This design was run with modified .lib files in place of the original ASAP7 PDK's. Gate delays, capacitances and power were changed (see the excerpt below), so these are not the results of the original ASAP7. The PDK's .lef, .gds and wire RC files are unchanged.

**config.mk**
```make
export PLATFORM = asap7
export DESIGN_NAME = multicycle_control_fsm
export DESIGN_NICKNAME = d
export VERILOG_FILES = /design/src/rtl/multicycle_control_fsm.sv
export SDC_FILE = /design/constraint.sdc
export NUM_CORES = 1
export LEC_CHECK = 0
export ABC_AREA = 1
export BUFFER_PORTS_ARGS = -buffer_cell BUFx2_ASAP7_75t_R
export CORE_MARGIN = 1
export CORE_UTILIZATION = 50
export CORNER = TC
export DETAILED_ROUTE_END_ITERATION = 10
export GPL_TIMING_DRIVEN = 0
export PLACE_DENSITY = 0.83
export SETUP_SLACK_MARGIN = 50.0
export SYNTH_ARGS = -nofsm -noshare
export SYNTH_HDL_FRONTEND = slang
export SYNTH_SLANG_ARGS = --single-unit
export TC_NLDM_LIB_FILES = /design/modified/asap7sc7p5t_AO_RVT_TT_nldm_211120.lib /design/modified/asap7sc7p5t_INVBUF_RVT_TT_nldm_220122.lib /design/modified/asap7sc7p5t_OA_RVT_TT_nldm_211120.lib /design/modified/asap7sc7p5t_SIMPLE_RVT_TT_nldm_211120.lib /design/modified/asap7sc7p5t_SEQ_RVT_TT_nldm_220123.lib
```
**constraint.sdc**
```tcl
# times in ps, capacitances in fF
create_clock -name clk_i -period 390 [get_ports clk_i]
set_clock_uncertainty 5 [all_clocks]
set_input_delay 39 -clock clk_i [delete_from_list [all_inputs] [get_ports clk_i]]
set_output_delay 39 -clock clk_i [all_outputs]
set_load 1 [all_outputs]
```
**src/rtl/multicycle_control_fsm.sv**
```systemverilog
// rtl/multicycle_control_fsm.sv - multi-cycle FETCH/DECODE/EXEC/MEM/WB sequencer with bus watchdog and sticky trap
// Define PERF_CNT_EN to add the cycle and retired-instruction counters.
package core_pkg;
   localparam logic [6:0] OPCODE_RTYPE  = 7'b0110011;
   localparam logic [6:0] OPCODE_ITYPE  = 7'b0010011;
   localparam logic [6:0] OPCODE_LOAD   = 7'b0000011;
   localparam logic [6:0] OPCODE_STORE  = 7'b0100011;
   localparam logic [6:0] OPCODE_BRANCH = 7'b1100011;
   localparam logic [6:0] OPCODE_JAL    = 7'b1101111;
   localparam logic [6:0] OPCODE_JALR   = 7'b1100111;
   localparam logic [6:0] OPCODE_LUI    = 7'b0110111;
   localparam logic [6:0] OPCODE_AUIPC  = 7'b0010111;

   typedef enum logic [2:0] {
      IMM_RTYPE, IMM_ITYPE, IMM_STYPE, IMM_BTYPE, IMM_UTYPE, IMM_JTYPE
   } imm_sel_e;

   typedef enum logic [2:0] {
      ALUOP_NONE, ALU_ADD, ALU_SUB, ALU_PASS_B, ALUOP_FUNCT3, ALUOP_FUNCT7
   } alu_op_e;

   typedef enum logic [1:0] {
      WB_NONE, WB_ALU, WB_MEM, WB_PC4
   } wb_sel_e;
endpackage

module multicycle_control_fsm
   import core_pkg::*;
#(
   parameter int MAX_WAIT = 16,
   parameter int WAIT_W   = $clog2(MAX_WAIT + 1),
   parameter int CNT_W    = 32
) (
   input  logic             clk_i,
   input  logic             rst_ni,
   input  logic [6:0]       opcode_i,
   input  logic             branch_taken_i,
   output logic             imem_req_o,
   input  logic             imem_rvalid_i,
   output logic             dmem_req_o,
   input  logic             dmem_rvalid_i,
   output logic             MemRead_o,
   output logic             MemWrite_o,
   output logic             IRWrite_o,
   output logic             PCWrite_o,
   output logic [1:0]       pc_sel_o,
   output imm_sel_e         ImmSel_o,
   output logic             ALUSrcA_o,
   output logic             ALUSrcB_o,
   output alu_op_e          ALUOp_o,
   output logic             RegWrite_o,
   output wb_sel_e          WBSel_o,
   output logic             trap_o,
   output logic [1:0]       trap_cause_o,
   output logic [CNT_W-1:0] cycle_cnt_o,
   output logic [CNT_W-1:0] instret_o
);
   typedef enum logic [2:0] {
      S_FETCH, S_DECODE, S_EXEC, S_MEM, S_WB, S_TRAP
   } state_e;

   state_e            state_q, state_d;
   logic [6:0]        opcode_q, opcode_d;
   logic [WAIT_W-1:0] wait_cnt_q, wait_cnt_d;
   logic [1:0]        trap_cause_q, trap_cause_d;
   logic [WAIT_W-1:0] wait_inc;
   logic              timeout;

   imm_sel_e dec_imm;
   alu_op_e  dec_alu;
   wb_sel_e  dec_wb;
   logic     dec_src_a, dec_src_b;

   function automatic logic is_legal(input logic [6:0] op);
      case (op)
         OPCODE_RTYPE, OPCODE_ITYPE, OPCODE_LOAD, OPCODE_STORE, OPCODE_BRANCH,
         OPCODE_JAL, OPCODE_JALR, OPCODE_LUI, OPCODE_AUIPC: is_legal = 1'b1;
         default: is_legal = 1'b0;
      endcase
   endfunction

   // Datapath controls come from the latched opcode so a changing IR input cannot glitch them.
   always_comb begin
      dec_imm   = IMM_RTYPE;
      dec_alu   = ALUOP_NONE;
      dec_wb    = WB_NONE;
      dec_src_a = 1'b0;
      dec_src_b = 1'b0;
      case (opcode_q)
         OPCODE_RTYPE: begin
            dec_alu = ALUOP_FUNCT7;
            dec_wb  = WB_ALU;
         end
         OPCODE_ITYPE: begin
            dec_imm   = IMM_ITYPE;
            dec_alu   = ALUOP_FUNCT3;
            dec_src_b = 1'b1;
            dec_wb    = WB_ALU;
         end
         OPCODE_LOAD: begin
            dec_imm   = IMM_ITYPE;
            dec_alu   = ALU_ADD;
            dec_src_b = 1'b1;
            dec_wb    = WB_MEM;
         end
         OPCODE_STORE: begin
            dec_imm   = IMM_STYPE;
            dec_alu   = ALU_ADD;
            dec_src_b = 1'b1;
         end
         OPCODE_BRANCH: begin
            dec_imm = IMM_BTYPE;
            dec_alu = ALU_SUB;
         end
         OPCODE_JAL: begin
            dec_imm   = IMM_JTYPE;
            dec_alu   = ALU_ADD;
            dec_src_a = 1'b1;
            dec_src_b = 1'b1;
            dec_wb    = WB_PC4;
         end
         OPCODE_JALR: begin
            dec_imm   = IMM_ITYPE;
            dec_alu   = ALU_ADD;
            dec_src_b = 1'b1;
            dec_wb    = WB_PC4;
         end
         OPCODE_LUI: begin
            dec_imm   = IMM_UTYPE;
            dec_alu   = ALU_PASS_B;
            dec_src_a = 1'b1;
            dec_src_b = 1'b1;
            dec_wb    = WB_ALU;
         end
         OPCODE_AUIPC: begin
            dec_imm   = IMM_UTYPE;
            dec_alu   = ALU_ADD;
            dec_src_a = 1'b1;
            dec_src_b = 1'b1;
            dec_wb    = WB_ALU;
         end
         default: ;
      endcase
   end

   assign wait_inc = wait_cnt_q + WAIT_W'(1);
   assign timeout  = (wait_inc == WAIT_W'(MAX_WAIT));

   // wait_cnt defaults to zero so it is clear on every entry to FETCH/MEM.
   always_comb begin
      state_d      = state_q;
      opcode_d     = opcode_q;
      wait_cnt_d   = '0;
      trap_cause_d = trap_cause_q;
      imem_req_o   = 1'b0;
      dmem_req_o   = 1'b0;
      MemRead_o    = 1'b0;
      MemWrite_o   = 1'b0;
      IRWrite_o    = 1'b0;
      PCWrite_o    = 1'b0;
      pc_sel_o     = 2'd0;
      ImmSel_o     = IMM_RTYPE;
      ALUSrcA_o    = 1'b0;
      ALUSrcB_o    = 1'b0;
      ALUOp_o      = ALUOP_NONE;
      RegWrite_o   = 1'b0;
      WBSel_o      = WB_NONE;
      trap_o       = 1'b0;
      trap_cause_o = 2'd0;
      // Outputs are gated by the raw reset so requests drop the instant reset asserts.
      if (rst_ni) begin
         trap_o       = (state_q == S_TRAP);
         trap_cause_o = trap_cause_q;
         if (state_q == S_EXEC || state_q == S_MEM || state_q == S_WB) begin
            ImmSel_o  = dec_imm;
            ALUSrcA_o = dec_src_a;
            ALUSrcB_o = dec_src_b;
            ALUOp_o   = dec_alu;
            WBSel_o   = dec_wb;
         end
         case (state_q)
            S_FETCH: begin
               imem_req_o = 1'b1;
               if (imem_rvalid_i) begin
                  IRWrite_o = 1'b1;
                  state_d   = S_DECODE;
               end else if (timeout) begin
                  state_d      = S_TRAP;
                  trap_cause_d = 2'd2;
               end else begin
                  wait_cnt_d = wait_inc;
               end
            end
            S_DECODE: begin
               opcode_d = opcode_i;
               if (is_legal(opcode_i)) begin
                  state_d = S_EXEC;
               end else begin
                  state_d      = S_TRAP;
                  trap_cause_d = 2'd1;
               end
            end
            S_EXEC: begin
               if (opcode_q == OPCODE_BRANCH) begin
                  PCWrite_o = 1'b1;
                  pc_sel_o  = branch_taken_i ? 2'd1 : 2'd0;
                  state_d   = S_FETCH;
               end else if (opcode_q == OPCODE_LOAD || opcode_q == OPCODE_STORE) begin
                  state_d = S_MEM;
               end else begin
                  state_d = S_WB;
               end
            end
            S_MEM: begin
               dmem_req_o = 1'b1;
               MemRead_o  = (opcode_q == OPCODE_LOAD);
               MemWrite_o = (opcode_q == OPCODE_STORE);
               if (dmem_rvalid_i) begin
                  if (opcode_q == OPCODE_LOAD) begin
                     state_d = S_WB;
                  end else begin
                     PCWrite_o = 1'b1;
                     state_d   = S_FETCH;
                  end
               end else if (timeout) begin
                  state_d      = S_TRAP;
                  trap_cause_d = 2'd3;
               end else begin
                  wait_cnt_d = wait_inc;
               end
            end
            S_WB: begin
               RegWrite_o = 1'b1;
               PCWrite_o  = 1'b1;
               if (opcode_q == OPCODE_JAL) begin
                  pc_sel_o = 2'd1;
               end else if (opcode_q == OPCODE_JALR) begin
                  pc_sel_o = 2'd2;
               end
               state_d = S_FETCH;
            end
            default: ;
         endcase
      end
   end

   always_ff @(posedge clk_i or negedge rst_ni) begin
      if (!rst_ni) begin
         state_q      <= S_FETCH;
         opcode_q     <= '0;
         wait_cnt_q   <= '0;
         trap_cause_q <= 2'd0;
      end else begin
         state_q      <= state_d;
         opcode_q     <= opcode_d;
         wait_cnt_q   <= wait_cnt_d;
         trap_cause_q <= trap_cause_d;
      end
   end

`ifdef PERF_CNT_EN
   logic [CNT_W-1:0] cycle_cnt_q, cycle_cnt_d;
   logic [CNT_W-1:0] instret_q, instret_d;

   always_comb begin
      cycle_cnt_d = cycle_cnt_q;
      instret_d   = instret_q;
      if (state_q != S_TRAP) begin
         cycle_cnt_d = cycle_cnt_q + CNT_W'(1);
      end
      if (PCWrite_o) begin
         instret_d = instret_q + CNT_W'(1);
      end
   end

   always_ff @(posedge clk_i or negedge rst_ni) begin
      if (!rst_ni) begin
         cycle_cnt_q <= '0;
         instret_q   <= '0;
      end else begin
         cycle_cnt_q <= cycle_cnt_d;
         instret_q   <= instret_d;
      end
   end

   assign cycle_cnt_o = cycle_cnt_q;
   assign instret_o   = instret_q;
`else
   assign cycle_cnt_o = '0;
   assign instret_o   = '0;
`endif

endmodule

```
**asap7_excerpts/config.mk**
```make
# Some lines of asap7/config.mk
# The design's config.mk overrides what is set with ?=.
export DONT_USE_CELLS          = *x1p*_ASAP7* *xp*_ASAP7*
export DONT_USE_CELLS          += SDF* ICG*
export PLACE_DENSITY ?= 0.60
export MIN_ROUTING_LAYER       ?= M2
export MIN_CLK_ROUTING_LAYER   ?= M4
export MAX_ROUTING_LAYER       ?= M7
```
**asap7_excerpts/tech.lef**
```lef
# Some lines of asap7/lef/asap7_tech_1x_201209.lef
LAYER M1
  TYPE ROUTING ;
  DIRECTION VERTICAL ;
  PITCH 0.036 ;
  WIDTH 0.018 ;
END M1
LAYER M2
  TYPE ROUTING ;
  DIRECTION HORIZONTAL ;
  WIDTH 0.018 ;
  PITCH 0.045 0.036 ;
END M2
LAYER M3
  TYPE ROUTING ;
  DIRECTION VERTICAL ;
  PITCH 0.036 ;
  WIDTH 0.018 ;
END M3
LAYER M4
  TYPE ROUTING ;
  DIRECTION HORIZONTAL ;
  PITCH 0.048 ;
  WIDTH 0.024 ;
END M4
LAYER M5
  TYPE ROUTING ;
  DIRECTION VERTICAL ;
  PITCH 0.048 ;
  WIDTH 0.024 ;
END M5
LAYER M6
  TYPE ROUTING ;
  DIRECTION HORIZONTAL ;
  PITCH 0.064 ;
  WIDTH 0.032 ;
END M6
LAYER M7
  TYPE ROUTING ;
  DIRECTION VERTICAL ;
  PITCH 0.064 ;
  WIDTH 0.032 ;
  TYPE ROUTING ;
  DIRECTION VERTICAL ;
END M7
# Some lines of asap7/lef/asap7sc7p5t_28_R_1x_220121a.lef
SITE asap7sc7p5t
  CLASS CORE ;
  SIZE 0.054 BY 0.270 ;
END asap7sc7p5t
```
**asap7_excerpts/setRC.tcl**
```tcl
# Some lines of asap7/setRC.tcl
# Resistance in kohm and capacitance in fF, per um of wire. Final timing uses extracted values instead.
set_layer_rc -layer M2 -resistance 4.62311E-02 -capacitance 1.84542E-01
set_layer_rc -layer M3 -resistance 3.63251E-02 -capacitance 1.53955E-01
set_layer_rc -layer M4 -resistance 2.03083E-02 -capacitance 1.89434E-01
set_layer_rc -layer M5 -resistance 1.93005E-02 -capacitance 1.71593E-01
set_layer_rc -layer M6 -resistance 1.18619E-02 -capacitance 1.76146E-01
set_layer_rc -layer M7 -resistance 1.25311E-02 -capacitance 1.47030E-01
set_wire_rc -signal -resistance 3.23151E-02 -capacitance 1.73323E-01
set_wire_rc -clock -resistance 5.13971E-02 -capacitance 1.44549E-01
```
**asap7_excerpts/modified/cells.lib**
```liberty
/* Modified .lib (not the original ASAP7 values) */
/* An excerpt, not the whole library; the values are the modified ones that the flow read. Cells:
   for some kinds of gate, the type with the most total area after synthesis (run 1). Some cells of
   the worst setup path after layout (run 1) are included. Delay tables are given for some arcs of
   that path, cut to the rows and columns near its slews and loads. Where several tables fit an
   arc's edges, the slowest sets its delay; tables that set no delay on this path are left out. The
   other tables are samples, cut to their first index points. All files have the units and
   conditions of the first. Everything else is left out. */
/* /design/modified/asap7sc7p5t_AO_RVT_TT_nldm_211120.lib (modified) */
library (asap7sc7p5t_AO_RVT_TT_nldm_211120) {
  delay_model : table_lookup;
  capacitive_load_unit (1,ff);
  leakage_power_unit : "1pW";
  time_unit : "1ps";
  voltage_unit : "1V";
  input_threshold_pct_fall : 50;
  input_threshold_pct_rise : 50;
  nom_voltage : 0.7;
  output_threshold_pct_fall : 50;
  output_threshold_pct_rise : 50;
  slew_lower_threshold_pct_fall : 10;
  slew_lower_threshold_pct_rise : 10;
  slew_upper_threshold_pct_fall : 90;
  slew_upper_threshold_pct_rise : 90;
  lu_table_template (delay_template_7x7_x1) {
    variable_1 : input_net_transition;
    variable_2 : total_output_net_capacitance;
  }
  cell (AO21x2_ASAP7_75t_R) {
    area : 0.10206;
    pin (Y) {
      direction : output;
      function : "(A1 * A2) + (B)";
      timing () {
        related_pin : "B";
        timing_sense : positive_unate;
        timing_type : combinational;
        when : "(!A1 * A2)";
        cell_fall (delay_template_7x7_x1) {
          index_1 ("20, 40");
          index_2 ("2.88, 5.76");
          values ( \
            "45.1209, 53.0627", \
            "51.8692, 59.7539" \
          );
        }
      }
    }
    pin (A1) {
      direction : input;
      capacitance : 0.522959;
      rise_capacitance : 0.522959;
      fall_capacitance : 0.51584;
    }
    pin (A2) {
      direction : input;
      capacitance : 0.537492;
      rise_capacitance : 0.537492;
      fall_capacitance : 0.537114;
    }
    pin (B) {
      direction : input;
      capacitance : 0.538099;
      rise_capacitance : 0.531294;
      fall_capacitance : 0.538099;
    }
  }
  cell (AOI21x1_ASAP7_75t_R) {
    area : 0.11664;
    leakage_power () {
      value : 123.15;
    }
    pin (Y) {
      direction : output;
      function : "(!A1 * !B) + (!A2 * !B)";
    }
    pin (A1) {
      direction : input;
      capacitance : 1.04577;
      rise_capacitance : 1.0329;
      fall_capacitance : 1.04577;
    }
    pin (A2) {
      direction : input;
      capacitance : 0.905492;
      rise_capacitance : 0.905492;
      fall_capacitance : 0.904717;
    }
    pin (B) {
      direction : input;
      capacitance : 1.06631;
      rise_capacitance : 1.06631;
      fall_capacitance : 1.06446;
    }
  }
}
/* /design/modified/asap7sc7p5t_INVBUF_RVT_TT_nldm_220122.lib (modified) */
library (asap7sc7p5t_INVBUF_RVT_TT_nldm_211120) {
  lu_table_template (delay_template_7x7_x1) {
    variable_1 : input_net_transition;
    variable_2 : total_output_net_capacitance;
  }
  power_lut_template (power_template_7x7_x1) {
    variable_1 : input_transition_time;
    variable_2 : total_output_net_capacitance;
  }
  cell (BUFx12f_ASAP7_75t_R) {
    area : 0.26244;
    pin (Y) {
      direction : output;
      function : "A";
      timing () {
        related_pin : "A";
        timing_sense : positive_unate;
        timing_type : combinational;
        cell_fall (delay_template_7x7_x1) {
          index_1 ("20, 40, 80");
          index_2 ("5.76, 11.52, 23.04");
          values ( \
            "31.3526, 34.772, 40.4699", \
            "40.0038, 43.5361, 49.3915", \
            "51.8492, 55.67, 61.7887" \
          );
        }
      }
    }
    pin (A) {
      direction : input;
      capacitance : 1.78059;
      rise_capacitance : 1.78059;
      fall_capacitance : 1.77947;
    }
  }
  cell (BUFx2_ASAP7_75t_R) {
    area : 0.0729;
    leakage_power () {
      value : 85.9484;
    }
    pin (Y) {
      direction : output;
      function : "A";
      internal_power () {
        related_pin : "A";
        rise_power (power_template_7x7_x1) {
          index_1 ("5, 10");
          index_2 ("1.44, 2.88");
          values ( \
            "0.116441, 0.12201", \
            "0.113999, 0.119105" \
          );
        }
      }
    }
    pin (A) {
      direction : input;
      capacitance : 0.406052;
      rise_capacitance : 0.406052;
      fall_capacitance : 0.406015;
    }
  }
  cell (INVx1_ASAP7_75t_R) {
    area : 0.04374;
    leakage_power () {
      value : 51.1588;
    }
    pin (Y) {
      direction : output;
      function : "!A";
    }
    pin (A) {
      direction : input;
      capacitance : 0.557935;
      rise_capacitance : 0.557935;
      fall_capacitance : 0.557682;
    }
  }
  cell (INVx3_ASAP7_75t_R) {
    area : 0.0729;
    pin (Y) {
      direction : output;
      function : "!A";
      timing () {
        related_pin : "A";
        timing_sense : negative_unate;
        timing_type : combinational;
        cell_rise (delay_template_7x7_x1) {
          index_1 ("20, 40");
          index_2 ("1.44, 2.88, 5.76");
          values ( \
            "13.3526, 17.2801, 23.4145", \
            "17.7704, 23.403, 31.79" \
          );
        }
      }
    }
    pin (A) {
      direction : input;
      capacitance : 1.59017;
      rise_capacitance : 1.58917;
      fall_capacitance : 1.59017;
    }
  }
}
/* /design/modified/asap7sc7p5t_OA_RVT_TT_nldm_211120.lib (modified) */
library (asap7sc7p5t_OA_RVT_TT_nldm_211120) {
  lu_table_template (delay_template_7x7_x1) {
    variable_1 : input_net_transition;
    variable_2 : total_output_net_capacitance;
  }
  cell (OAI21x1_ASAP7_75t_R) {
    area : 0.11664;
    leakage_power () {
      value : 120.473;
    }
    pin (Y) {
      direction : output;
      function : "(!A1 * !A2) + (!B)";
      timing () {
        related_pin : "A1";
        timing_sense : negative_unate;
        timing_type : combinational;
        cell_rise (delay_template_7x7_x1) {
          index_1 ("5, 10, 20");
          index_2 ("0.72, 1.44");
          values ( \
            "13.5344, 17.2676", \
            "15.5217, 19.2924", \
            "19.6437, 23.6101" \
          );
        }
      }
    }
    pin (A1) {
      direction : input;
      capacitance : 1.10128;
      rise_capacitance : 1.10128;
      fall_capacitance : 1.08608;
    }
    pin (A2) {
      direction : input;
      capacitance : 0.942972;
      rise_capacitance : 0.942972;
      fall_capacitance : 0.942898;
    }
    pin (B) {
      direction : input;
      capacitance : 1.23818;
      rise_capacitance : 1.23606;
      fall_capacitance : 1.23818;
    }
  }
}
/* /design/modified/asap7sc7p5t_SIMPLE_RVT_TT_nldm_211120.lib (modified) */
library (asap7sc7p5t_SIMPLE_RVT_TT_nldm_211120) {
  lu_table_template (delay_template_7x7_x1) {
    variable_1 : input_net_transition;
    variable_2 : total_output_net_capacitance;
  }
  power_lut_template (power_template_7x7_x1) {
    variable_1 : input_transition_time;
    variable_2 : total_output_net_capacitance;
  }
  cell (AND3x1_ASAP7_75t_R) {
    area : 0.08748;
    leakage_power () {
      value : 110.836;
    }
    pin (Y) {
      direction : output;
      function : "(A * B * C)";
      timing () {
        related_pin : "A";
        timing_sense : positive_unate;
        timing_type : combinational;
        cell_rise (delay_template_7x7_x1) {
          index_1 ("5, 10");
          index_2 ("0.72, 1.44, 2.88");
          values ( \
            "29.5693, 34.6756, 43.4082", \
            "31.3187, 36.4887, 45.1211" \
          );
        }
      }
    }
    pin (A) {
      direction : input;
      capacitance : 0.465906;
      rise_capacitance : 0.465391;
      fall_capacitance : 0.465906;
    }
    pin (B) {
      direction : input;
      capacitance : 0.436882;
      rise_capacitance : 0.436882;
      fall_capacitance : 0.42747;
    }
    pin (C) {
      direction : input;
      capacitance : 0.436309;
      rise_capacitance : 0.436309;
      fall_capacitance : 0.426029;
    }
  }
  cell (NAND2x1_ASAP7_75t_R) {
    area : 0.08748;
    leakage_power () {
      value : 51.0919;
    }
    pin (Y) {
      direction : output;
      function : "(!A) + (!B)";
      timing () {
        related_pin : "A";
        timing_sense : negative_unate;
        timing_type : combinational;
        cell_rise (delay_template_7x7_x1) {
          index_1 ("5, 10, 20");
          index_2 ("0.72, 1.44");
          values ( \
            "17.7448, 22.8136", \
            "20.6782, 25.9133", \
            "26.9337, 32.0702" \
          );
        }
      }
    }
    pin (A) {
      direction : input;
      capacitance : 0.871361;
      rise_capacitance : 0.871361;
      fall_capacitance : 0.839494;
    }
    pin (B) {
      direction : input;
      capacitance : 0.871491;
      rise_capacitance : 0.870182;
      fall_capacitance : 0.871491;
    }
  }
  cell (NOR2x1_ASAP7_75t_R) {
    area : 0.08748;
    leakage_power () {
      value : 91.0897;
    }
    pin (Y) {
      direction : output;
      function : "(!A * !B)";
      internal_power () {
        related_pin : "B";
        rise_power (power_template_7x7_x1) {
          index_1 ("5, 10, 20");
          index_2 ("0.72, 1.44");
          values ( \
            "0.214396, 0.218598", \
            "0.207599, 0.214064", \
            "0.202932, 0.206377" \
          );
        }
      }
    }
    pin (A) {
      direction : input;
      capacitance : 0.690938;
      rise_capacitance : 0.664983;
      fall_capacitance : 0.690938;
    }
    pin (B) {
      direction : input;
      capacitance : 0.701854;
      rise_capacitance : 0.701854;
      fall_capacitance : 0.70015;
    }
  }
  cell (NOR2x2_ASAP7_75t_R) {
    area : 0.1458;
    pin (Y) {
      direction : output;
      function : "(!A * !B)";
      timing () {
        related_pin : "B";
        timing_sense : negative_unate;
        timing_type : combinational;
        cell_fall (delay_template_7x7_x1) {
          index_1 ("10, 20, 40");
          index_2 ("1.44, 2.88");
          values ( \
            "10.3667, 13.1414", \
            "13.3383, 16.8879", \
            "17.4225, 22.3079" \
          );
        }
      }
    }
    pin (A) {
      direction : input;
      capacitance : 1.33225;
      rise_capacitance : 1.28522;
      fall_capacitance : 1.33225;
    }
    pin (B) {
      direction : input;
      capacitance : 1.41507;
      rise_capacitance : 1.41507;
      fall_capacitance : 1.41003;
    }
  }
  cell (OR4x1_ASAP7_75t_R) {
    area : 0.10206;
    leakage_power () {
      value : 50.6313;
    }
    pin (Y) {
      direction : output;
      function : "(A) + (B) + (C) + (D)";
      timing () {
        related_pin : "A";
        timing_sense : positive_unate;
        timing_type : combinational;
        cell_rise (delay_template_7x7_x1) {
          index_1 ("5, 10, 20");
          index_2 ("0.72, 1.44, 2.88");
          values ( \
            "15.9259, 19.5434, 26.4145", \
            "17.9259, 21.5263, 28.4038", \
            "21.3654, 24.968, 31.8545" \
          );
        }
      }
    }
    pin (A) {
      direction : input;
      capacitance : 0.566366;
      rise_capacitance : 0.566366;
      fall_capacitance : 0.562873;
    }
    pin (B) {
      direction : input;
      capacitance : 0.524262;
      rise_capacitance : 0.51402;
      fall_capacitance : 0.524262;
    }
    pin (C) {
      direction : input;
      capacitance : 0.520388;
      rise_capacitance : 0.510178;
      fall_capacitance : 0.520388;
    }
    pin (D) {
      direction : input;
      capacitance : 0.53887;
      rise_capacitance : 0.527052;
      fall_capacitance : 0.53887;
    }
  }
  cell (TIEHIx1_ASAP7_75t_R) {
    area : 0.04374;
    leakage_power () {
      value : 0.84176;
    }
    pin (H) {
      direction : output;
      function : "1";
    }
  }
  cell (XOR2x2_ASAP7_75t_R) {
    area : 0.16038;
    leakage_power () {
      value : 131.612;
    }
    pin (Y) {
      direction : output;
      function : "(A * !B) + (!A * B)";
      timing () {
        related_pin : "A";
        timing_sense : positive_unate;
        timing_type : combinational;
        when : "!B";
        cell_rise (delay_template_7x7_x1) {
          index_1 ("5, 10");
          index_2 ("1.44, 2.88");
          values ( \
            "37.6276, 44.0091", \
            "39.5981, 45.9752" \
          );
        }
      }
    }
    pin (A) {
      direction : input;
      capacitance : 0.690628;
      rise_capacitance : 0.62936;
      fall_capacitance : 0.690628;
    }
    pin (B) {
      direction : input;
      capacitance : 0.729023;
      rise_capacitance : 0.729023;
      fall_capacitance : 0.723253;
    }
  }
}
/* /design/modified/asap7sc7p5t_SEQ_RVT_TT_nldm_220123.lib (modified) */
library (asap7sc7p5t_SEQ_RVT_TT_nldm_220123) {
  lu_table_template (delay_template_7x7) {
    variable_1 : input_net_transition;
    variable_2 : total_output_net_capacitance;
  }
  power_lut_template (passive_power_template_7x1) {
    variable_1 : input_transition_time;
  }
  cell (DFFASRHQNx1_ASAP7_75t_R) {
    area : 0.37908;
    leakage_power () {
      value : 184.675;
    }
    pin (QN) {
      direction : output;
      function : "IQN";
      timing () {
        related_pin : "CLK";
        timing_sense : non_unate;
        timing_type : rising_edge;
        cell_fall (delay_template_7x7) {
          index_1 ("20, 40");
          index_2 ("0.72, 1.44, 2.88");
          values ( \
            "79.1916, 87.2393, 99.7826", \
            "86.9996, 95.057, 107.604" \
          );
        }
      }
    }
    pin (CLK) {
      direction : input;
      capacitance : 0.347174;
      rise_capacitance : 0.347174;
      fall_capacitance : 0.345822;
      internal_power () {
        when : "(!D * !RESETN * !SETN * !QN)";
        rise_power (passive_power_template_7x1) {
          index_1 ("5, 10, 20");
          values ( \
            "0.208271, 0.206004, 0.202198" \
          );
        }
      }
    }
    pin (D) {
      direction : input;
      capacitance : 0.421259;
      rise_capacitance : 0.421259;
      fall_capacitance : 0.419066;
    }
    pin (RESETN) {
      direction : input;
      capacitance : 0.554842;
      rise_capacitance : 0.554842;
      fall_capacitance : 0.552993;
    }
    pin (SETN) {
      direction : input;
      capacitance : 0.809588;
      rise_capacitance : 0.80793;
      fall_capacitance : 0.809588;
    }
    ff (IQN,IQNN) {
      clear : "!SETN";
      clocked_on : "CLK";
      next_state : "!D";
      preset : "!RESETN";
    }
  }
}
```
# results with the modified .lib
======== Cells and area after synthesis (run 1), for the excerpt's cell types ========
cells by type
  cell type                      number  area of all instances (µm²)
  DFFASRHQNx1                    17      6.444
  BUFx2                          67      4.884
  NOR2x1                         50      4.374
  AOI21x1                        12      1.400
  INVx1                          26      1.137
  NOR2x2                         7       1.021
  OAI21x1                        8       0.933
  AND3x1                         10      0.875
  NAND2x1                        7       0.612
  INVx3                          5       0.364
  BUFx12f                        1       0.262
  XOR2x2                         1       0.160
  AO21x2                         1       0.102
  OR4x1                          1       0.102
  TIEHIx1                        1       0.044
  types not in the excerpt (15)  51      5.992
  total                          265     28.708

======== Cell delays on the worst setup path of the routed design (run 1) ========
Extracted parasitics: loads include the wires, and delays are computed at the effective capacitance, not at the whole load.
start of the path
  path kind ............................... register to output
  clock arrival at the launching flip-flop .. 61.9 ps
arc by arc
  cell type    pins       transitions   input wire delay (ps)  input transition (ps)  load (fF)  cell delay (ps)  arrival at the output (ps)
  DFFASRHQNx1  CLK -> QN  rise -> fall  0.0                    36.3                   1.98       98.2             160.1
  BUFx12f      A -> Y     fall -> fall  0.2                    44.6                   4.04       40.2             200.4
  INVx5        A -> Y     fall -> rise  0.8                    12.9                   1.77       10.3             211.5
  NOR3x2       B -> Y     rise -> fall  0.1                    9.8                    2.26       15.4             227.1
  INVx3        A -> Y     fall -> rise  0.2                    33.9                   2.18       19.0             246.3
  NOR2x2       B -> Y     rise -> fall  0.2                    21.3                   1.14       12.8             259.3
  AO21x2       B -> Y     fall -> fall  0.1                    22.4                   3.16       46.5             305.9
  INVx4        A -> Y     fall -> rise  0.5                    24.7                   6.26       22.7             329.1
  NOR2x2       B -> Y     rise -> fall  0.4                    27.5                   1.85       16.0             345.5
  BUFx6f       A -> Y     fall -> fall  0.2                    20.1                   0.96       28.7             374.4
  BUFx6f       A -> Y     fall -> fall  0.1                    8.6                    1.16       22.9             397.4
at the end point
  data arrival time ....................... 397.5 ps
  required time ........................... 346.0 ps
  setup slack ............................. -51.5 ps

# results with the modified .lib
==> results of run 1 <==
==> power breakdown <==
group	switching (mW)	internal (mW)
combinational	0.123	0.0888
clock	0.0141	0.00693
sequential	0.0131	0.0515
==> sequential cells by signal (all words and copies together), names as in the netlist <==
register,cells
opcode_q,7
wait_cnt_q,5
state_q,3
trap_cause_q,2
==> critical path, stage by stage (launching register included) <==
cell and delay [ps]:
DFFASRHQNx1 98, BUFx12f 40, INVx5 10, NOR3x2 15, INVx3 19, NOR2x2 13, AO21x2 47, INVx4 23
NOR2x2 16, BUFx6f 29, BUFx6f 23
==> routing by layer <==
layer  vias to the layer above  wire [microns]
M7                           -               0
M6                           0               0
M5                           0              42
M4                          52             106
M3                         195             309
M2                        1202             202
M1                         978               -
==> Yosys cell counts (5+ instances only) <==
cell / instances
AND3x1: 10
OAI21x1: 8
INVx1: 26
NAND2x1: 7
NOR3x1: 13
AOI21x1: 12
BUFx2: 67
INVx3: 5
AND2x2: 6
INVx2: 5
AO21x1: 9
DFFASRHQNx1: 17
NOR2x2: 7
NOR2x1: 50
==> kinds of logic (layout without fill, tap and decap cells) <==
family / after synthesis / after routing / synth area share [%]
other: 2 / 81 / 0.305
AOI/OAI and AO/OA: 36 / 36 / 13.9
xor gates and xnor gates: 1 / 1 / 0.559
and+or+nand+nor: 102 / 102 / 37.5
DFF: 17 / 17 / 22.4
buffers and inverters: 107 / 181 / 25.3
==> path summary, 6_finish.rpt <==
path                                                   from                     endpoint  slack, ps  depth (start not counted)
worst max-delay path                 state_q[1]$_DFFE_PN0P_                  ImmSel_o[2]        -52                         10
worst min-delay path                                 rst_ni      wait_cnt_q[4]$_DFF_PN0_          8                          2
worst max register to register       state_q[1]$_DFFE_PN0P_  trap_cause_q[1]$_DFFE_PN0P_          2                         10
worst min register to register  trap_cause_q[1]$_DFFE_PN0P_  trap_cause_q[1]$_DFFE_PN0P_         72                          1
max in group asynchronous                            rst_ni      opcode_q[3]$_DFFE_PN0P_        334                          2
min in group clk_i                              opcode_i[6]      opcode_q[6]$_DFFE_PN0P_         19                          3
==> stage by stage <==
stage / std cells / hold slack [ps] / setup WS, ps
final: 472 / 8.15 / -51.5
after global routing: 472 / 11.2 / -64.6
after CTS: 460 / 9.27 / -45.5
after detailed placement: 431 / 48.9 / -19.1
after global placement: 431 / 49.1 / -14.3
after floorplan: 344 / 4.80 / 23.2
==> final cells by class <==
cell class                      count  area (sq um)  share of cell area [%]
Sequential cell                    17          6.44                    15.7
Buffer                             69          5.37                    13.1
Tap cell                           54          1.57                    3.84
Inverter                           38          2.13                    5.19
Multi-Input combinational cell    139          15.6                    38.0
Tie cell                           81          3.54                    8.64
Clock buffer                        4         0.292                   0.711
Timing Repair Buffer               70          6.09                    14.9
==> what timing repair did <==
| action | in CTS | in global routing |
|---|---|---|
| endpoints found under the hold margin | 19 | 0 |
| hold buffers | 3 | 0 |
| gates resized for setup | 27 | 5 |
| setup buffers | 22 | 12 |
| setup endpoints to repair | 28 | 34 |
| pin swaps | 9 | 7 |
==> flow_metrics.py, run 1 <==
metrics = {
    "floorplanning": {
        "die_width_microns": 9.58,
        "fp-row-count": 27,
        "die_h_microns": 9.58,
        "die_area_sq_um": 91.7,
        "core-area_sq_um": 54.7,
        "io_pins": 98,
        "start_util_pct": 52.5,
    },
    "timing": {
        "layout_setup_ws_ps": -51.5,
        "fin_crit_sh_pct": 113,
        "fin_setup_tns_ps": -622,
        "maxSlewViolCount": 0,
        "fin_crit_ps": 442,
        "worstMarginPinSlew_ps": 91.4,
        "hold_viol": 0,
        "rsz0062_at_grt": "yes",
        "fmax_mhz": 2260,
        "relSlewSlack_pct": 71.4,
        "finalSetupViolCount": 17,
    },
    "place": {
        "dp_hpwl_microns": 467,
        "io_buffer_count": 33,
        "placed_area_sq_um": 36.3,
        "gp_congestion": 0.529,
    },
    "pwr": {
        "report.power.total_mw": 0.297,
        "p_per_area_nw_per_um2": 7240,
        "p_leak_nw": 30.0,
        "vdd_drop_max_v": 0.00182,
    },
    "cells_and_area": {
        "fin_util_pct": 75.0,
        "n_antenna_cell": 0,
        "final_cell_mix": "BUFx2 (98), TIELOx1 (64), NOR2x1 (45)",
        "final_cell_area_sq_um": 41.0,
        "nNetsFinal": 431,
        "fillers": 294,
        "final_layout_size_suffix_gt1_share_pct": 46.2,
        "synthToLayoutAreaGrowth_pct": 42.9,
        "layout_commonest_cell": "BUFx2",
    },
    "run": {
        "cap_violations": 0,
    },
    "clock_network": {
        "cts_buffer_depth": 2,
        "cts_buffers": 3,
        "clk_pin_slew_ps": 41,
        "cts_tree": "built",
        "clk_latency_ps": 64,
        "htreeDepth": 1,
        "cts-root-buf": "BUFx2",
        "cts_sinks": 17,
    },
    "min_path": {
        "hp-class": "in -> async",
    },
    "synthesis": {
        "yosys.area.top_type": "DFFASRHQNx1",
        "synth_flop_cell": "DFFASRHQNx1",
        "ys_seq_area_share_pct": 22.4,
        "syn_inst": 265,
        "postSynth.asyncResetShare_pct": 100,
        "netlist_area_sq_um": 28.7,
        "ys_types": 30,
        "yosysWarnings": 1,
        "yosysTopAreaCellShare_pct": 22.4,
        "syn_area_per_cell_sq_um": 0.108,
        "ys_seq_elements": 17,
        "ys_top_cells_by_area": "DFFASRHQNx1 (22%), BUFx2 (17%), NOR2x1 (15%), NOR3x1 (7.3%), AOI21x1 (4.9%)",
    },
    "critical_path": {
        "critical_path_class": "reg -> out",
        "cp-start-kind": "register",
        "worst_setup_path_end_kind": "output pin",
        "crit_arrival_ps": 398,
        "crit_required_ps": 346,
        "cp_max_fo": 5,
    },
    "outcome": {
        "failed_checks": "negative setup slack",
        "status": "finished with violations",
    },
    "grt": {
        "grt_first_pass_wirelength_microns": 969,
        "grt_use_m2_pct": 16.5,
        "grtUsageTotal_pct": 8.21,
        "grt_pass1_vias": 2273,
        "grt_overflow": 0,
        "grt_max_degree": 18,
        "use_m4_pct": 4.01,
        "grt.busiest_layer": "M2",
        "grtUsagem3_pct": 16.4,
    },
    "route": {
        "ant_nets": 0,
        "drc": 0,
        "vias_per_cell": 5.14,
        "route.vias.total": 2427,
        "wl_per_cell_microns": 1.40,
        "wirelength_microns": 660,
        "first_iter_violations": 17,
        "dr.pass1.iters": 3,
    },
}
No activity file was read; power rests on OpenSTA's default activity.
==> inputs of run 2 (changes only) <==
--- a/config.mk
+++ b/config.mk
@@ -7,12 +7,12 @@
 export LEC_CHECK = 0
 export ABC_AREA = 1
 export BUFFER_PORTS_ARGS = -buffer_cell BUFx2_ASAP7_75t_R
-export CORE_MARGIN = 1
+export CORE_MARGIN = 3
 export CORE_UTILIZATION = 50
 export CORNER = TC
 export DETAILED_ROUTE_END_ITERATION = 10
 export GPL_TIMING_DRIVEN = 0
-export PLACE_DENSITY = 0.83
+export PLACE_DENSITY = 0.9
 export SETUP_SLACK_MARGIN = 50.0
 export SYNTH_ARGS = -nofsm -noshare
 export SYNTH_HDL_FRONTEND = slang
# results with the modified .lib
==> run 2 against run 1 <==
Compared with the run above: the run still ends with negative setup slack unresolved; fmax down 1.2%; critical path depth down 3; combinational power up 5%; final area up 1.4%; non-clock buffer count up 3; die area up 100%; largest cell class unchanged; cell count up 0.64%; power up 3.2%.
==> flow_metrics.py, run 2 (same netlist as run 1, synthesis figures left out) <==
metrics = {
    "outcome": {
        "status": "finished with violations",
        "failed_checks": "negative setup slack",
    },
    "clock_network": {
        "htreeDepth": 1,
        "cts_tree": "built",
        "cts-root-buf": "BUFx2",
        "cts_sinks": 17,
        "clk_pin_slew_ps": 45,
        "clk_latency_ps": 66,
        "cts_buffer_depth": 2,
        "cts_buffers": 3,
    },
    "floorplanning": {
        "die_area_sq_um": 184,
        "start_util_pct": 52.5,
        "fp-row-count": 27,
        "die_width_microns": 13.6,
        "die_h_microns": 13.6,
        "io_pins": 98,
        "core-area_sq_um": 54.7,
    },
    "min_path": {
        "hp-class": "in -> async",
    },
    "cells_and_area": {
        "final_layout_size_suffix_gt1_share_pct": 46.8,
        "layout_commonest_cell": "BUFx2",
        "synthToLayoutAreaGrowth_pct": 44.9,
        "final_cell_mix": "BUFx2 (95), TIELOx1 (64), NOR2x1 (46)",
        "nNetsFinal": 434,
        "fin_util_pct": 76.0,
        "largest_reg_flops": 7,
        "n_antenna_cell": 0,
        "reg_top3": "opcode_q (7), wait_cnt_q (5), state_q (3)",
        "fillers": 239,
        "fin_cells": 475,
        "regMostFlops": "opcode_q",
    },
    "timing": {
        "fin_crit_ps": 447,
        "maxSlewViolCount": 0,
        "fin_crit_sh_pct": 115,
        "fmax_mhz": 2240,
        "hold_viol": 0,
        "relSlewSlack_pct": 72.4,
        "finalSetupViolCount": 23,
        "rsz0062_at_grt": "yes",
        "worstMarginPinSlew_ps": 88.4,
        "layout_setup_ws_ps": -56.7,
    },
    "place": {
        "dp_hpwl_microns": 675,
        "placedCellCount": 431,
        "io_buffer_count": 33,
        "gp_congestion": 0.530,
    },
    "run": {
        "cap_violations": 0,
    },
    "grt": {
        "grt_overflow": 0,
        "grtUsageTotal_pct": 5.35,
        "grt_first_pass_wirelength_microns": 1240,
        "grt_max_degree": 18,
        "grt_pass1_vias": 2287,
    },
    "pwr": {
        "p_per_area_nw_per_um2": 7370,
        "p_leak_nw": 30.6,
        "vdd_drop_max_v": 0.00218,
    },
    "critical_path": {
        "path_cells": "BUFx12f -> BUFx4f -> NOR2x1 -> AO21x2 -> BUFx3 -> AND3x1 -> BUFx2",
        "crit_required_ps": 346,
        "cp_max_fo": 7,
        "critical_path_class": "reg -> out",
        "cp-start-kind": "register",
        "cp_slowest_cell": "DFFASRHQNx1",
        "crit_arrival_ps": 403,
        "cpPeakStageDelay_ps": 100,
        "worst_setup_path_end_kind": "output pin",
    },
    "route": {
        "wirelength_microns": 906,
        "wl_per_cell_microns": 1.91,
        "dr.pass1.iters": 3,
        "first_iter_violations": 30,
        "vias_per_cell": 5.18,
        "drc": 0,
        "route.vias.total": 2460,
        "ant_nets": 0,
    },
}
-- run 2: final timing paths --
check / start / to / slack (ps) / depth (start not counted)
worst max-delay path: state_q[1]$_DFFE_PN0P_ / ImmSel_o[1] / -57 / 7
worst min-delay path: rst_ni / wait_cnt_q[3]$_DFF_PN0_ / 4 / 2
worst max register to register: state_q[1]$_DFFE_PN0P_ / trap_cause_q[1]$_DFFE_PN0P_ / -8 / 10
worst min register to register: wait_cnt_q[4]$_DFF_PN0_ / wait_cnt_q[4]$_DFF_PN0_ / 75 / 1
max in group asynchronous: rst_ni / opcode_q[0]$_DFFE_PN0P_ / 332 / 2
min in group clk_i: opcode_i[6] / opcode_q[6]$_DFFE_PN0P_ / 14 / 3
-- run 2: layout make-up --
cell class | instances | area, sq um | area share, %
Sequential cell | 17 | 6.44 | 15.5
Timing Repair Buffer | 73 | 6.62 | 15.9
Buffer | 69 | 5.37 | 12.9
Tie cell | 81 | 3.54 | 8.52
Tap cell | 54 | 1.57 | 3.79
Inverter | 38 | 2.11 | 5.08
Multi-Input combinational cell | 139 | 15.7 | 37.6
Clock buffer | 3 | 0.219 | 0.526
Clock inverter | 1 | 0.0583 | 0.140
-- run 2: worst max-delay path: cells and delay by family, from the launching register on --
kind | cells | cell delay [ps]
DFF | 1 | 100
buffers and inverters | 4 | 145
and+or+nand+nor | 2 | 53
AOI/OAI and AO/OA | 1 | 42
-- run 2: metal layers --
metal	routed length (microns)	track usage, %	vias to the layer above
M1	-	-	983
M2	255	9.31	1242
M3	425	10.7	174
M4	161	4.31	61
M5	63	1.88	0
M6	0	0	0
M7	0	0	-
-- run 2: repair_timing --
item,4_1_cts,5_1_grt
hold buffers,3,0
endpoints found under the setup margin,31,35
endpoints found under the hold margin,19,0
resized for setup,30,8
pin swaps,5,7
setup buffers,23,14
-- run 2: metrics by stage --
stage | hold WS, ps | TNS (ps) | setup slack (ps) | total power, mW | area [sq um]
5_1_grt | 7.39 | -1025 | -69.7 | 0.322 | 41.6
6_report | 4.04 | -722 | -56.7 | 0.307 | 41.6
2_1_floorplan | 4.80 | 0 | 23.2 | 0.200 | 32.4
3_5_place_dp | 50.0 | -34.7 | -22.0 | 0.223 | 36.3
3_3_place_gp | 48.9 | -15.2 | -14.8 | 0.219 | 36.3
4_1_cts | 7.69 | -591 | -48.9 | 0.277 | 39.8
-- run 2: power breakdown --
part | switching (mW) | internal, mW
combinational | 0.126 | 0.0947
sequential | 0.0142 | 0.0515
clock | 0.0145 | 0.00582
==> inputs of run 3 (changes only) <==
--- a/config.mk
+++ b/config.mk
@@ -14,6 +14,7 @@
 export GPL_TIMING_DRIVEN = 0
 export PLACE_DENSITY = 0.9
 export SETUP_SLACK_MARGIN = 50.0
+export SKIP_CTS_REPAIR_TIMING = 1
 export SYNTH_ARGS = -nofsm -noshare
 export SYNTH_HDL_FRONTEND = slang
 export SYNTH_SLANG_ARGS = --single-unit
# results with the modified .lib
==> run 3 against run 2 <==
Compared with the run above: the flow still finishes with violations (negative setup slack); count of clock-buffer cells in the layout unchanged; sequential cell count unchanged; non-clock buffer count decreased by 2; combinational power barely moved; fmax fell by 3.7%; die area stayed put; final area rose by 0.98%; setup slack worse by 17 ps.
==> flow_metrics.py, run 3 (same netlist as run 1, synthesis figures left out) <==
metrics = {
    "timing": {
        "hold_viol": 0,
        "worstMarginPinSlew_ps": 89.7,
        "fmax_mhz": 2160,
        "fin_crit_sh_pct": 119,
        "rsz0062_at_grt": "yes",
        "layout_setup_ws_ps": -73.9,
        "relSlewSlack_pct": 72.0,
        "maxSlewViolCount": 0,
        "finalSetupViolCount": 22,
        "fin_setup_tns_ps": -822,
        "fin_crit_ps": 464,
    },
    "route": {
        "wirelength_microns": 919,
        "drc": 0,
        "vias_per_cell": 5.34,
        "first_iter_violations": 29,
        "dr.pass1.iters": 4,
        "wl_per_cell_microns": 1.94,
        "wl_m4_microns": 155,
        "drt-m2-wl_microns": 263,
        "route.vias.total": 2526,
        "wl_m3_microns": 423,
        "ant_nets": 0,
    },
    "floorplanning": {
        "die_area_sq_um": 184,
        "core-area_sq_um": 54.7,
        "fp-row-count": 27,
        "die_width_microns": 13.6,
        "start_util_pct": 52.5,
        "die_h_microns": 13.6,
        "io_pins": 98,
    },
    "grt": {
        "grt_first_pass_wirelength_microns": 1100,
        "grt_pass1_vias": 2049,
        "grt_overflow": 0,
        "grt_max_degree": 21,
        "grtUsageTotal_pct": 4.73,
    },
    "critical_path": {
        "r2r_slack_ps": -12,
        "crit_required_ps": 346,
        "cp_slowest_cell": "DFFASRHQNx1",
        "crit_buf_inv": 5,
        "r2r_start": "state_q[2]$_DFFE_PN0P_",
        "cp_top_family": "buffers and inverters",
        "crit_arrival_ps": 420,
        "cp-start-kind": "register",
        "cpPeakStageDelay_ps": 118,
        "worstReg2RegEnd": "opcode_q[3]$_DFFE_PN0P_",
        "reg2regPathDepth": 9,
        "path_cells": "INVx3 -> NOR3x2 -> INVx3 -> NOR2x2 -> AO21x2 -> INVx4 -> NOR2x2 -> BUFx6f -> BUFx6f",
        "critical_path_class": "reg -> out",
        "cp.depth": 9,
        "cp_max_fo": 5,
        "worst_setup_path_end_kind": "output pin",
    },
    "pwr": {
        "p_leak_nw": 31.4,
        "p_per_area_nw_per_um2": 7370,
        "report.power.total_mw": 0.310,
        "vdd_drop_max_v": 0.00257,
    },
    "outcome": {
        "status": "finished with violations",
        "failed_checks": "negative setup slack",
    },
    "clock_network": {
        "cts-root-buf": "BUFx2",
        "htreeDepth": 1,
        "clk_latency_ps": 66,
        "cts_buffers": 3,
        "cts_tree": "built",
        "clk_pin_slew_ps": 45,
        "cts_sinks": 17,
        "cts_buffer_depth": 2,
    },
    "cells_and_area": {
        "fin_cells": 473,
        "final_layout_size_suffix_gt1_share_pct": 47.3,
        "synthToLayoutAreaGrowth_pct": 46.3,
        "layout_commonest_cell": "BUFx2",
        "nNetsFinal": 432,
        "fin_util_pct": 76.8,
        "largest_reg_flops": 7,
        "reg_top3": "opcode_q (7), wait_cnt_q (5), state_q (3)",
        "n_antenna_cell": 0,
        "final_cell_mix": "BUFx2 (90), TIELOx1 (64), NOR2x1 (43)",
        "fillers": 246,
        "regMostFlops": "opcode_q",
    },
    "place": {
        "dp_hpwl_microns": 675,
        "io_buffer_count": 33,
        "placedCellCount": 431,
        "gp_congestion": 0.530,
    },
    "run": {
        "cap_violations": 0,
    },
    "min_path": {
        "hp-class": "in -> async",
    },
}
## run 3: changes by cell type in the layout (fill, tap and decap cells not counted), sizes merged
cell  delta
BUF      -2
## run 3: cell type report
class                      instances  area (sq um)  share of cell area [%]
sequential                        17          6.44                    15.3
tie                               81          3.54                    8.43
buffer                            69          5.37                    12.8
clock inverter                     1        0.0583                   0.139
inverter                          38          2.11                    5.03
clock buffer                       3         0.219                   0.521
multi-input combinational        139          16.0                    38.0
tap                               54          1.57                    3.75
timing repair buffer              71          6.72                    16.0
## run 3: how the worst max path moves through the flow
stage	start	end
2_1_floorplan	state_q[0]$_DFFE_PN0P_	ImmSel_o[2]
3_3_place_gp	state_q[0]$_DFFE_PN0P_	ImmSel_o[2]
3_5_place_dp	state_q[0]$_DFFE_PN0P_	ImmSel_o[2]
4_1_cts	state_q[0]$_DFFE_PN0P_	ImmSel_o[2]
5_1_grt	state_q[0]$_DFFE_PN0P_	ImmSel_o[2]
6_report	state_q[0]$_DFFE_PN0P_	ImmSel_o[2]
## run 3: per-stage QoR
stage          hold slack, ps  instance area [sq um]  setup slack [ps]
3_3_place_gp             48.9                   36.3             -14.8
5_1_grt                  5.83                   42.0             -88.5
4_1_cts                 -31.7                   36.6              -106
3_5_place_dp             50.0                   36.3             -22.0
2_1_floorplan            4.80                   32.4              23.2
6_report                 4.18                   42.0             -73.9
## run 3: per-layer routing
layer	track usage (%)	up-vias	part of all wire, %
M1	-	977	-
M6	0	0	0
M5	2.52	2	8.3
M3	8.42	208	46
M7	0	-	0
M2	8.25	1272	29
M4	4.33	67	17
## run 3: report_power, final
group,total [mW],switching [mW],leakage [nW],internal [mW]
registers,0.0695,0.0180,1.77,0.0515
clock network,0.0207,0.0148,0.180,0.00583
logic,0.219,0.124,29.4,0.0952
